[config.mk]
export PLATFORM = ihp-sg13g2
export DESIGN_NAME = inner_inner_delay_unit
export DESIGN_NICKNAME = d
export VERILOG_FILES = /design/src/rtl/inner_inner_delay_unit_pkg.sv /design/src/rtl/inner_inner_delay_unit_delay_channel.sv /design/src/rtl/inner_inner_delay_unit.sv
export SDC_FILE = /design/constraint.sdc
export NUM_CORES = 1
export LEC_CHECK = 0
export BUFFER_PORTS_ARGS = -buffer_cell sg13g2_buf_1
export CELL_PAD_IN_SITES_DETAIL_PLACEMENT = 1
export CELL_PAD_IN_SITES_GLOBAL_PLACEMENT = 1
export CORE_MARGIN = 18
export CORE_UTILIZATION = 49
export DETAILED_ROUTE_END_ITERATION = 8
export PLACE_DENSITY_LB_ADDON = 0.15
export SYNTH_ARGS = -nofsm -noshare
export SYNTH_HDL_FRONTEND = slang
export SYNTH_SLANG_ARGS = --single-unit
export TNS_END_PERCENT = 100
[constraint.sdc]
create_clock -name CLK -period 2.1 [get_ports CLK]
set_input_delay 0.21 -clock CLK [delete_from_list [all_inputs] [get_ports CLK]]
set_output_delay 0.21 -clock CLK [all_outputs]
set_load 0.01 [all_outputs]
[src/rtl/inner_inner_delay_unit_pkg.sv]
// Shared defaults and the per-stage register layout for the dual-channel delay unit.
package inner_inner_delay_unit_pkg;

   localparam int unsigned DATA_WIDTH  = 5;
   localparam int unsigned DELAY_DEPTH = 3;

   typedef struct packed {
      logic                  valid;
      logic [DATA_WIDTH-1:0] data;
   } stage_t;

endpackage

[src/rtl/inner_inner_delay_unit_delay_channel.sv]
// Single-channel elastic pipeline: DEPTH valid/data stages with bubble collapsing.
module delay_channel
   import inner_inner_delay_unit_pkg::*;
#(
   parameter int unsigned WIDTH = DATA_WIDTH,
   parameter int unsigned DEPTH = DELAY_DEPTH
) (
   input  logic             clk,
   input  logic             rst_n,
   input  logic [WIDTH-1:0] in_data,
   input  logic             in_valid,
   output logic             in_ready,
   output logic [WIDTH-1:0] out_data,
   output logic             out_valid,
   input  logic             out_ready
);

   // Same layout as stage_t, sized by this instance's WIDTH.
   typedef struct packed {
      logic             valid;
      logic [WIDTH-1:0] data;
   } chan_stage_t;

   chan_stage_t      stg [DEPTH];
   logic [DEPTH-1:0] acc;

   // Accept ripples from the output back to stage 0 through a running term,
   // so acc is only ever written here and never read back within the loop.
   always_comb begin
      logic ahead;
      acc   = '0;
      ahead = out_ready;
      for (int unsigned i = 0; i < DEPTH; i++) begin
         ahead            = ~stg[DEPTH-1-i].valid | ahead;
         acc[DEPTH-1-i]   = ahead;
      end
   end

   always_ff @(posedge clk or negedge rst_n) begin
      if (!rst_n) begin
         for (int unsigned i = 0; i < DEPTH; i++) begin
            stg[i] <= '0;
         end
      end else begin
         if (acc[0]) begin
            stg[0] <= '{valid: in_valid, data: in_data};
         end
         for (int unsigned i = 1; i < DEPTH; i++) begin
            if (acc[i]) begin
               stg[i] <= stg[i-1];
            end
         end
      end
   end

   assign in_ready  = acc[0];
   assign out_valid = stg[DEPTH-1].valid;
   assign out_data  = stg[DEPTH-1].data;

endmodule

[src/rtl/inner_inner_delay_unit.sv]
// Two independent elastic delay channels sharing only clock and reset.
module inner_inner_delay_unit
   import inner_inner_delay_unit_pkg::*;
#(
   parameter int unsigned WIDTH = DATA_WIDTH,
   parameter int unsigned DEPTH = DELAY_DEPTH
) (
   input  logic             CLK,
   input  logic             ASYNCRESETN,
   input  logic [WIDTH-1:0] INPUT_0_data,
   input  logic             INPUT_0_valid,
   output logic             INPUT_0_ready,
   input  logic [WIDTH-1:0] INPUT_1_data,
   input  logic             INPUT_1_valid,
   output logic             INPUT_1_ready,
   output logic [WIDTH-1:0] OUTPUT_0_data,
   output logic             OUTPUT_0_valid,
   input  logic             OUTPUT_0_ready,
   output logic [WIDTH-1:0] OUTPUT_1_data,
   output logic             OUTPUT_1_valid,
   input  logic             OUTPUT_1_ready
);

   delay_channel #(
      .WIDTH (WIDTH),
      .DEPTH (DEPTH)
   ) u_chan0 (
      .clk       (CLK),
      .rst_n     (ASYNCRESETN),
      .in_data   (INPUT_0_data),
      .in_valid  (INPUT_0_valid),
      .in_ready  (INPUT_0_ready),
      .out_data  (OUTPUT_0_data),
      .out_valid (OUTPUT_0_valid),
      .out_ready (OUTPUT_0_ready)
   );

   delay_channel #(
      .WIDTH (WIDTH),
      .DEPTH (DEPTH)
   ) u_chan1 (
      .clk       (CLK),
      .rst_n     (ASYNCRESETN),
      .in_data   (INPUT_1_data),
      .in_valid  (INPUT_1_valid),
      .in_ready  (INPUT_1_ready),
      .out_data  (OUTPUT_1_data),
      .out_valid (OUTPUT_1_valid),
      .out_ready (OUTPUT_1_ready)
   );

endmodule

==> summary.md, run 1 <==
| Metric | Value |
|---|---|
| Clock sinks | 36 |
| Overall Power | 1.52 mW |
| Remaining DRCs | 0 |
| Maxcap violations | 0 |
| Die Y | 109 µm |
| Wire per inst | 25.2 µm |
| Setup crit end kind | output port |
| Final wirelength | 3250 µm |
| First-pass GRT wire length | 5310 µm |
| Mapped Avg Cell Area | 27.4 µm² |
| Min-delay src | INPUT_1_valid |
| IO Count | 30 |
| Final Hold Fails | 0 |
| Final antenna-violating net count | 0 |
| CP startpoint kind | flip-flop |
| Pins over their fanout limit | 0 |
| Area Overhead vs Synth | 11.5% |
| Skew final | 2.56 ps |
| Data arrival, critical path | 1170 ps |
| Final min period | 1380 ps |
| Post-synth cell types | 12 |
| Post-route insts no fill | 129 |
| DP HPWL | 2640 µm |
| Final period util | 65.9% |
| Die area | 0.0118 mm² |
| CTS tree | done |
| Post-cts resize count | 0 |
| Gr busiest metal | Metal2 |
| F_max | 0.723 GHz |
| Worst setup margin | 716 ps |
| Metal2 usage | 9.22% |
| GR Util Metal4 | 0% |
| Largest net degree at the start of global routing | 9 |
| Worst slew pin tran | 370 ps |
| DRT Pass-1 Iters | 2 |
| H-tree depth | 3 |
| Post-synthesis net count | 110 |
| Post-Syn Instances | 94 |
| Hold Path Stages | 2 |
| R2R depth | 3 |
| PortBufs | 29 |
| Total gr overflow | 0 |
| Crit path max fanout | 7 |
| Maximum vdd drop | 0.00182 V |
| CP required | 1890 ps |
| Core Box Area | 0.00490 mm² |
| Clock root buffer | buf_4 |
| Die Width | 109 µm |
| Worst reg2reg path startpoint | u_chan1.out_valid$_DFFE_PN0P_ |
| RePlAce Congestion | 0.507 |
| Worst setup path class | reg2out |
| Seq/Total Area, Yosys | 68.4% |
| Starting Density | 52.7% |
| Yosys reg bits | 36 |
| Hold Path Class | in2reg |
| Initial antenna violation count | 0 |
| Place WS | 846 ps |
| CTS Buffer Depth | 2 |
| Vias in the first global route | 843 |
| N_diodes | 0 |
| Status | completed |
| Final Net Count | 143 |
| Vias | 721 |
| WHS | 173 ps |
| Synth warnings | 1 |
| Final setup fails | 0 |
| Skew-Pair Late Insertion Delay | 210 ps |
| Placed Cells | 116 |
| CTS clk-pin slew, worst paths | 40 ps |
| Leak pwr | 133 nW |
| Final Max Tran Viols | 0 |
| Hold_buf cts | 0 |
| Netlist Area Pre-Place | 0.00258 mm² |
| CTS Buf Count | 9 |
| Relative slew slack | 85.3% |
| Vias per cell | 5.59 |
| Post-CTS Setup Bufs | 0 |
| Share of layout cells above drive strength 1 | 19.4% |
| RSZ-0062 raised after global routing | false |
| Tap Count | 0 |
| Setup TNS | 0 ps |
| Metal3 Use GR | 8.02% |
| Pwr dens | 529 mW/mm² |
| Starting DRC count in detailed routing | 14 |
| GRT Total Usage | 4.28% |
| Std-Cell Rows | 18 |
| Crit path launch | u_chan1.out_valid$_DFFE_PN0P_ |
-- Yosys cell counts --
cell	number	area (µm²)
nor2_2	2	21.8
mux2_2	10	200
nand2b_1	2	18.1
buf_1	10	72.6
buf_4	2	29.0
dfrbpq_1	36	1760
inv_1	4	21.8
or2_2	2	21.8
nand2b_2	2	29.0
mux2_1	20	363
nand2_1	2	14.5
nand3b_1	2	25.4
-- where the power goes --
part	switching [mW]	total, mW	internal [mW]
Combinational	0.0581	0.148	0.0896
Clock	0.145	0.308	0.162
Sequential	0.0331	1.07	1.03
Total	0.237	1.52	1.29
-- cell usage in the layout (no fill, tap or decap) --
| master | count |
|---|---|
| inv_1 | 8 |
| nand2_1 | 2 |
| buf_4 | 9 |
| nand2b_2 | 2 |
| nand3b_1 | 2 |
| or2_2 | 2 |
| mux2_2 | 10 |
| mux2_1 | 20 |
| nand2b_1 | 2 |
| dfrbpq_1 | 36 |
| nor2_2 | 2 |
| buf_1 | 34 |
-- routing by layer --
metal | wire length [µm] | vias up
Metal3 | 1750 | 4
Metal1 | - | 404
Metal4 | 18 | 0
Metal2 | 1480 | 313
Metal5 | 0 | -
-- per-stage QoR --
| step | area, µm² | util [%] |
|---|---|---|
| after floorplan | 2580 | - |
| after CTS | 2880 | 58.7 |
| final | 2880 | 58.7 |
| after detailed placement | 2730 | 55.6 |
| after global placement | 2730 | 55.6 |
| after global routing | 2880 | 58.7 |
-- flip-flops by register name (all words and copies together), names as in the netlist --
signal             cells
u_chan0.out_data       5
u_chan1.stg           12
u_chan0.out_valid      1
u_chan0.stg           12
u_chan1.out_data       5
u_chan1.out_valid      1
-- final cells by class --
cell class,instances,area (µm²)
clock inverters,4,21.8
flip-flops and latches,36,1760
repair buffers,34,247
clock buffers,9,131
multi-input cells,42,693
fillers,287,2020
inverters,4,21.8
-- cell families (layout without fill, tap and decap cells) --
kind of cell / after synthesis / after routing / share of synthesized area, %
simple gates: 12 / 12 / 5.06
mux: 30 / 30 / 21.8
flops: 36 / 36 / 68.4
buf+inv: 16 / 51 / 4.78
-- worst max-delay path: stages (launching register included) --
cell and delay [ps]:
dfrbpq_1 200, nand3b_1 330, nor2_2 270, inv_1 60, buf_1 90
-- final timing paths --
path / endpoint / slack, ps
worst max-delay path: INPUT_1_ready / 720
worst min-delay path: u_chan1.stg[17]$_DFFE_PN0P_ / 170
worst max register to register: u_chan1.stg[15]$_DFFE_PN0P_ / 970
worst min register to register: u_chan0.out_valid$_DFFE_PN0P_ / 290
max in group asynchronous: u_chan0.out_data[3]$_DFFE_PN0P_ / 1310
min in group asynchronous: u_chan0.stg[17]$_DFFE_PN0P_ / 280
Note: power is estimated with default switching activity, not from simulation.
==> run 2, diff against run 1 <==
--- a/config.mk
+++ b/config.mk
@@ -5,11 +5,12 @@
 export SDC_FILE = /design/constraint.sdc
 export NUM_CORES = 1
 export LEC_CHECK = 0
+export ABC_AREA = 1
 export BUFFER_PORTS_ARGS = -buffer_cell sg13g2_buf_1
 export CELL_PAD_IN_SITES_DETAIL_PLACEMENT = 1
 export CELL_PAD_IN_SITES_GLOBAL_PLACEMENT = 1
 export CORE_MARGIN = 18
-export CORE_UTILIZATION = 49
+export CORE_UTILIZATION = 43
 export DETAILED_ROUTE_END_ITERATION = 8
 export PLACE_DENSITY_LB_ADDON = 0.15
 export SYNTH_ARGS = -nofsm -noshare
==> constraint.sdc (replaced) <==
create_clock -name CLK -period 1.35 [get_ports CLK]
set_input_delay 0.135 -clock CLK [delete_from_list [all_inputs] [get_ports CLK]]
set_output_delay 0.135 -clock CLK [all_outputs]
set_load 0.01 [all_outputs]
==> summary.md, run 2 <==
| Metric | Value |
|---|---|
| Status | completed |
| Post-Syn Instances | 146 |
| Post-CTS Setup Bufs | 0 |
| Largest regs | u_chan0.stg: 12 flops, u_chan1.stg: 12 flops |
| Pins over their fanout limit | 0 |
| Die area | 0.0132 mm² |
| Area Overhead vs Synth | 11.5% |
| Post-synth cell types | 13 |
| Std-Cell Rows | 20 |
| PortBufs | 29 |
| Fillers | 407 |
| Place WS | 422 ps |
| Starting DRC count in detailed routing | 52 |
| RSZ-0062 raised after global routing | false |
| Maxcap violations | 0 |
| Top cells by area, synth | dfrbpq_1 66%, nand2_1 11%, o21ai_1 6.8% |
| IO Count | 30 |
| Area leader, netlist | dfrbpq_1 |
| Remaining DRCs | 0 |
| Initial antenna violation count | 0 |
| First-pass GRT wire length | 6780 µm |
| Die Width | 115 µm |
| Clock sinks | 36 |
| Seq/Total Area, Yosys | 65.9% |
| Worst setup path class | reg2out |
| Synth warnings | 1 |
| Final Net Count | 198 |
| Core Box Area | 0.00591 mm² |
| Metal2 Wirelength | 2020 µm |
| CTS Buf Count | 9 |
| Top_reg_cell synth | dfrbpq_1 |
| Netlist Area Pre-Place | 0.00267 mm² |
| Final period util | 83.9% |
| RePlAce Congestion | 0.508 |
| DP HPWL | 3170 µm |
| CTS Buffer Depth | 2 |
| Final min period | 1130 ps |
| Largest net degree at the start of global routing | 9 |
| GRT Total Usage | 4.79% |
| Die Y | 115 µm |
| Share of the synthesized area in the top cell type | 65.9% |
| CTS tree | done |
| Skew-Pair Late Insertion Delay | 210 ps |
| Vias | 996 |
| Crit-path leading delay family | simple AND/OR/NAND/NOR gates |
| CP max stage cell | nand3_1 |
| Wire length on Metal3 | 1990 µm |
| Clock root buffer | buf_4 |
| Worst slew pin tran | 249 ps |
| Setup TNS | 0 ps |
| Hold Path Class | in2reg |
| Vias in the first global route | 1122 |
| Maximum vdd drop | 0.00410 V |
| Fin util | 50.4% |
| F_max | 0.883 GHz |
| Metal4 wire len | 34 µm |
| Vias per cell | 5.41 |
| Final setup fails | 0 |
| Most frequent cells in the layout | 40 x nand2_1, 40 x buf_1, 36 x dfrbpq_1, 20 x o21ai_1, 16 x inv_1 |
| Slowest cell delay on critical path | 270 ps |
| Yosys reg bits | 36 |
| Crit path cell chain | inv_1 -> nor2_2 -> nand3_1 -> buf_1 |
| Placed Cells | 171 |
| H-tree depth | 3 |
| Crit path max fanout | 8 |
| Share of layout cells above drive strength 1 | 7.61% |
| Tap Count | 0 |
| Top-count cell post-synth | nand2_1 |
| Final wirelength | 4040 µm |
| Post-route insts no fill | 184 |
| Skew final | 2.66 ps |
| Total gr overflow | 0 |
| N_diodes | 0 |
| Post-cts resize count | 0 |
| CP startpoint kind | flip-flop |
| Hold_buf cts | 0 |
| Leak pwr | 179 nW |
| Final Hold Fails | 0 |
| Starting Density | 45.2% |
| Mapped Avg Cell Area | 18.3 µm² |
| Post-synthesis net count | 162 |
| DRT Pass-1 Iters | 4 |
| Data arrival, critical path | 1000 ps |
| Worst setup margin | 217 ps |
| CP Buf/Inv Count | 2 |
| Wire per inst | 21.9 µm |
| Setup crit end kind | output port |
| Synth cell count leaders | 40 x nand2_1, 36 x dfrbpq_1, 20 x o21ai_1 |
| Final Max Tran Viols | 0 |
| CTS clk-pin slew, worst paths | 40 ps |
| Pwr dens | 788 mW/mm² |
| Final antenna-violating net count | 0 |
| Relative slew slack | 90.1% |
| CP required | 1220 ps |
## run 2: cell count changes in the layout (fill, tap and decap cells not counted), sizes merged
cell / delta
buf: +7
inv: +8
mux2: -30
nand2: +40
nand3: +2
nand3b: -2
nand4: +10
o21ai: +20
## run 2: cells by family after synthesis
logic type      synth area share [%]
buf+inv                         8.01
simple gates                    19.3
flops                           65.9
compound gates                  6.78
## run 2: through the flow
stage | power, mW | hold WS, ps | instance area, µm²
after CTS | 2.39 | 60.4 | 2980
after floorplan | 1.81 | 232 | 2670
after global placement | 1.87 | 275 | 2830
after detailed placement | 1.88 | 280 | 2830
final | 2.35 | 70.8 | 2980
after global routing | 2.47 | 55.5 | 2980
## run 2: area by class of cell
type	instances	area (µm²)	area share (%)
sequential	36	1760	59.1
multi-input combinational	82	697	23.4
clock buffer	9	131	4.38
inverter	12	65.3	2.19
clock inverter	4	21.8	0.730
timing repair buffer	41	305	10.2
## run 2: worst paths after layout
| kind | startpoint | end | slack, ps | cells after the start |
|---|---|---|---|---|
| max | u_chan0.out_valid$_DFFE_PN0P_ | INPUT_0_ready | 220 | 4 |
| max reg2reg | u_chan0.out_valid$_DFFE_PN0P_ | u_chan0.out_data[4]$_DFFE_PN0P_ | 420 | 6 |
| min | INPUT_1_valid | u_chan1.stg[17]$_DFFE_PN0P_ | 70 | 2 |
| min reg2reg | u_chan1.stg[15]$_DFFE_PN0P_ | u_chan1.stg[9]$_DFFE_PN0P_ | 290 | 2 |
| min in group asynchronous | ASYNCRESETN | u_chan1.stg[17]$_DFFE_PN0P_ | 280 | 2 |
| max in group asynchronous | ASYNCRESETN | u_chan0.stg[11]$_DFFE_PN0P_ | 780 | 3 |
## run 2: power breakdown
group          internal (mW)  switching [mW]  total (mW)
sequential              1.60          0.0477        1.65
combinational         0.0797           0.126       0.206
clock                  0.253           0.240       0.493
total                   1.94           0.414        2.35
## run 2: layer usage
| layer | part of all wire [%] | global-route usage [%] |
|---|---|---|
| Metal5 | 0 | 0 |
| Metal3 | 49 | 8.35 |
| Metal4 | 0.84 | 0 |
| Metal2 | 50 | 11.1 |
==> run 3, diff against run 2 <==
==> constraint.sdc (replaced) <==
create_clock -name CLK -period 1.15 [get_ports CLK]
set_input_delay 0.115 -clock CLK [delete_from_list [all_inputs] [get_ports CLK]]
set_output_delay 0.115 -clock CLK [all_outputs]
set_load 0.01 [all_outputs]
==> summary.md, run 3 (same netlist as run 2, synthesis figures left out) <==
| Metric | Value |
|---|---|
| Status | completed |
| Crit path max fanout | 8 |
| Final setup fails | 0 |
| Maximum vdd drop | 0.00236 V |
| CTS clk-pin slew, worst paths | 40 ps |
| Share of layout cells above drive strength 1 | 7.53% |
| Tap Count | 0 |
| Final period util | 87.3% |
| Final wirelength | 4260 µm |
| Die Y | 115 µm |
| Worst setup path class | reg2out |
| CP Buf/Inv Count | 2 |
| F_max | 0.996 GHz |
| Std-Cell Rows | 20 |
| Initial antenna violation count | 0 |
| IO Count | 30 |
| Total gr overflow | 0 |
| Core Box Area | 0.00591 mm² |
| Relative slew slack | 91.1% |
| Largest net degree at the start of global routing | 9 |
| WHS | 47.2 ps |
| Final Max Tran Viols | 0 |
| H-tree depth | 3 |
| Skew final | 2.64 ps |
| CP required | 1030 ps |
| Commonest non-fill, non-tap cell in the layout | buf_1 |
| CP startpoint kind | flip-flop |
| Clock sinks | 36 |
| Remaining DRCs | 0 |
| Crit-path leading delay family | simple AND/OR/NAND/NOR gates |
| GRT Total Usage | 5.00% |
| CP max stage cell | dfrbpq_1 |
| Vias per cell | 5.60 |
| Final Hold Fails | 0 |
| Skew-Pair Late Insertion Delay | 220 ps |
| Most frequent cells in the layout | 42 x buf_1, 40 x nand2_1, 36 x dfrbpq_1, 20 x o21ai_1, 16 x inv_1 |
| Maxcap violations | 0 |
| Hold_buf cts | 0 |
| Post-route insts no fill | 186 |
| Final Net Count | 200 |
| Fin util | 50.7% |
| Setup crit end kind | output port |
| Pwr dens | 923 mW/mm² |
| Crit path cell chain | inv_1 -> nor2_2 -> nand3_1 -> buf_1 |
| Pins over their fanout limit | 0 |
| Final antenna-violating net count | 0 |
| Overall Power | 2.77 mW |
| Wire per inst | 22.9 µm |
| PortBufs | 29 |
| DRT Pass-1 Iters | 4 |
| Clock root buffer | buf_4 |
| Die Width | 115 µm |
| First-pass GRT wire length | 6920 µm |
| RePlAce Congestion | 0.507 |
| DP HPWL | 3200 µm |
| Hold Path Class | in2reg |
| Leak pwr | 181 nW |
| Area Overhead vs Synth | 12.1% |
| Vias in the first global route | 1156 |
| Largest regs | u_chan0.stg: 12 flops, u_chan1.stg: 12 flops |
| CTS Buffer Depth | 2 |
| Final min period | 1000 ps |
| Vias | 1042 |
| Placed Cells | 171 |
| Data arrival, critical path | 890 ps |
| Die area | 0.0132 mm² |
| Slowest cell delay on critical path | 190 ps |
| RSZ-0062 raised after global routing | false |
| Worst slew pin tran | 223 ps |
| CTS Buf Count | 9 |
| Starting Density | 45.2% |
| Setup TNS | 0 ps |
| N_diodes | 0 |
| CTS tree | done |
| Starting DRC count in detailed routing | 29 |
[run 3: through the flow]
step	area, µm²	setup slack (ps)
after CTS	3000	113
after detailed placement	2830	203
after floorplan	2670	413
after global placement	2830	274
final	3000	146
after global routing	3000	39.0
[run 3: cell type report]
type                    instances  area (µm²)
clock buffers                   9         131
inverters                      12        65.3
flip-flops and latches         36        1760
clock inverters                 4        21.8
multi-input cells              82         697
repair buffers                 43         319
fillers                       396        2920
[run 3: path summary, 6_finish.rpt]
path,start,end,slack (ps),cells past startpoint
worst min-delay path,INPUT_0_valid,u_chan0.stg[17]$_DFFE_PN0P_,50,2
worst max register to register,u_chan0.out_valid$_DFFE_PN0P_,u_chan0.out_data[4]$_DFFE_PN0P_,170,6
max in group asynchronous,ASYNCRESETN,u_chan1.stg[6]$_DFFE_PN0P_,650,3
worst max-delay path,u_chan0.out_valid$_DFFE_PN0P_,INPUT_0_ready,150,4
min in group asynchronous,ASYNCRESETN,u_chan1.stg[13]$_DFFE_PN0P_,200,1
worst min register to register,u_chan0.stg[12]$_DFFE_PN0P_,u_chan0.stg[6]$_DFFE_PN0P_,290,2
[run 3: repair_timing]
item / CTS / global route
endpoints found under the hold margin: 0 / 0
setup buffers: 2 / 0
gates resized for setup: 0 / 0
endpoints found under the setup margin: 2 / 0
[run 3: routing by layer]
metal	routed length [µm]	vias to the layer above	global-route usage [%]
Metal5	0	-	0
Metal4	18	0	0
Metal3	2030	4	8.30
Metal2	2210	469	12.1
Metal1	-	569	-
[run 3: worst register-to-register path: stages, from the launching register on]
cell and delay (ps):
dfrbpq_1 190, inv_1 40, nor2_2 150, buf_1 160, buf_1 160, nand2_1 90
o21ai_1 60
[run 3: where the power goes]
part / switching, mW / total, mW / internal (mW)
sequential: 0.0561 / 1.94 / 1.88
combinational: 0.154 / 0.250 / 0.0952
clock: 0.280 / 0.577 / 0.297
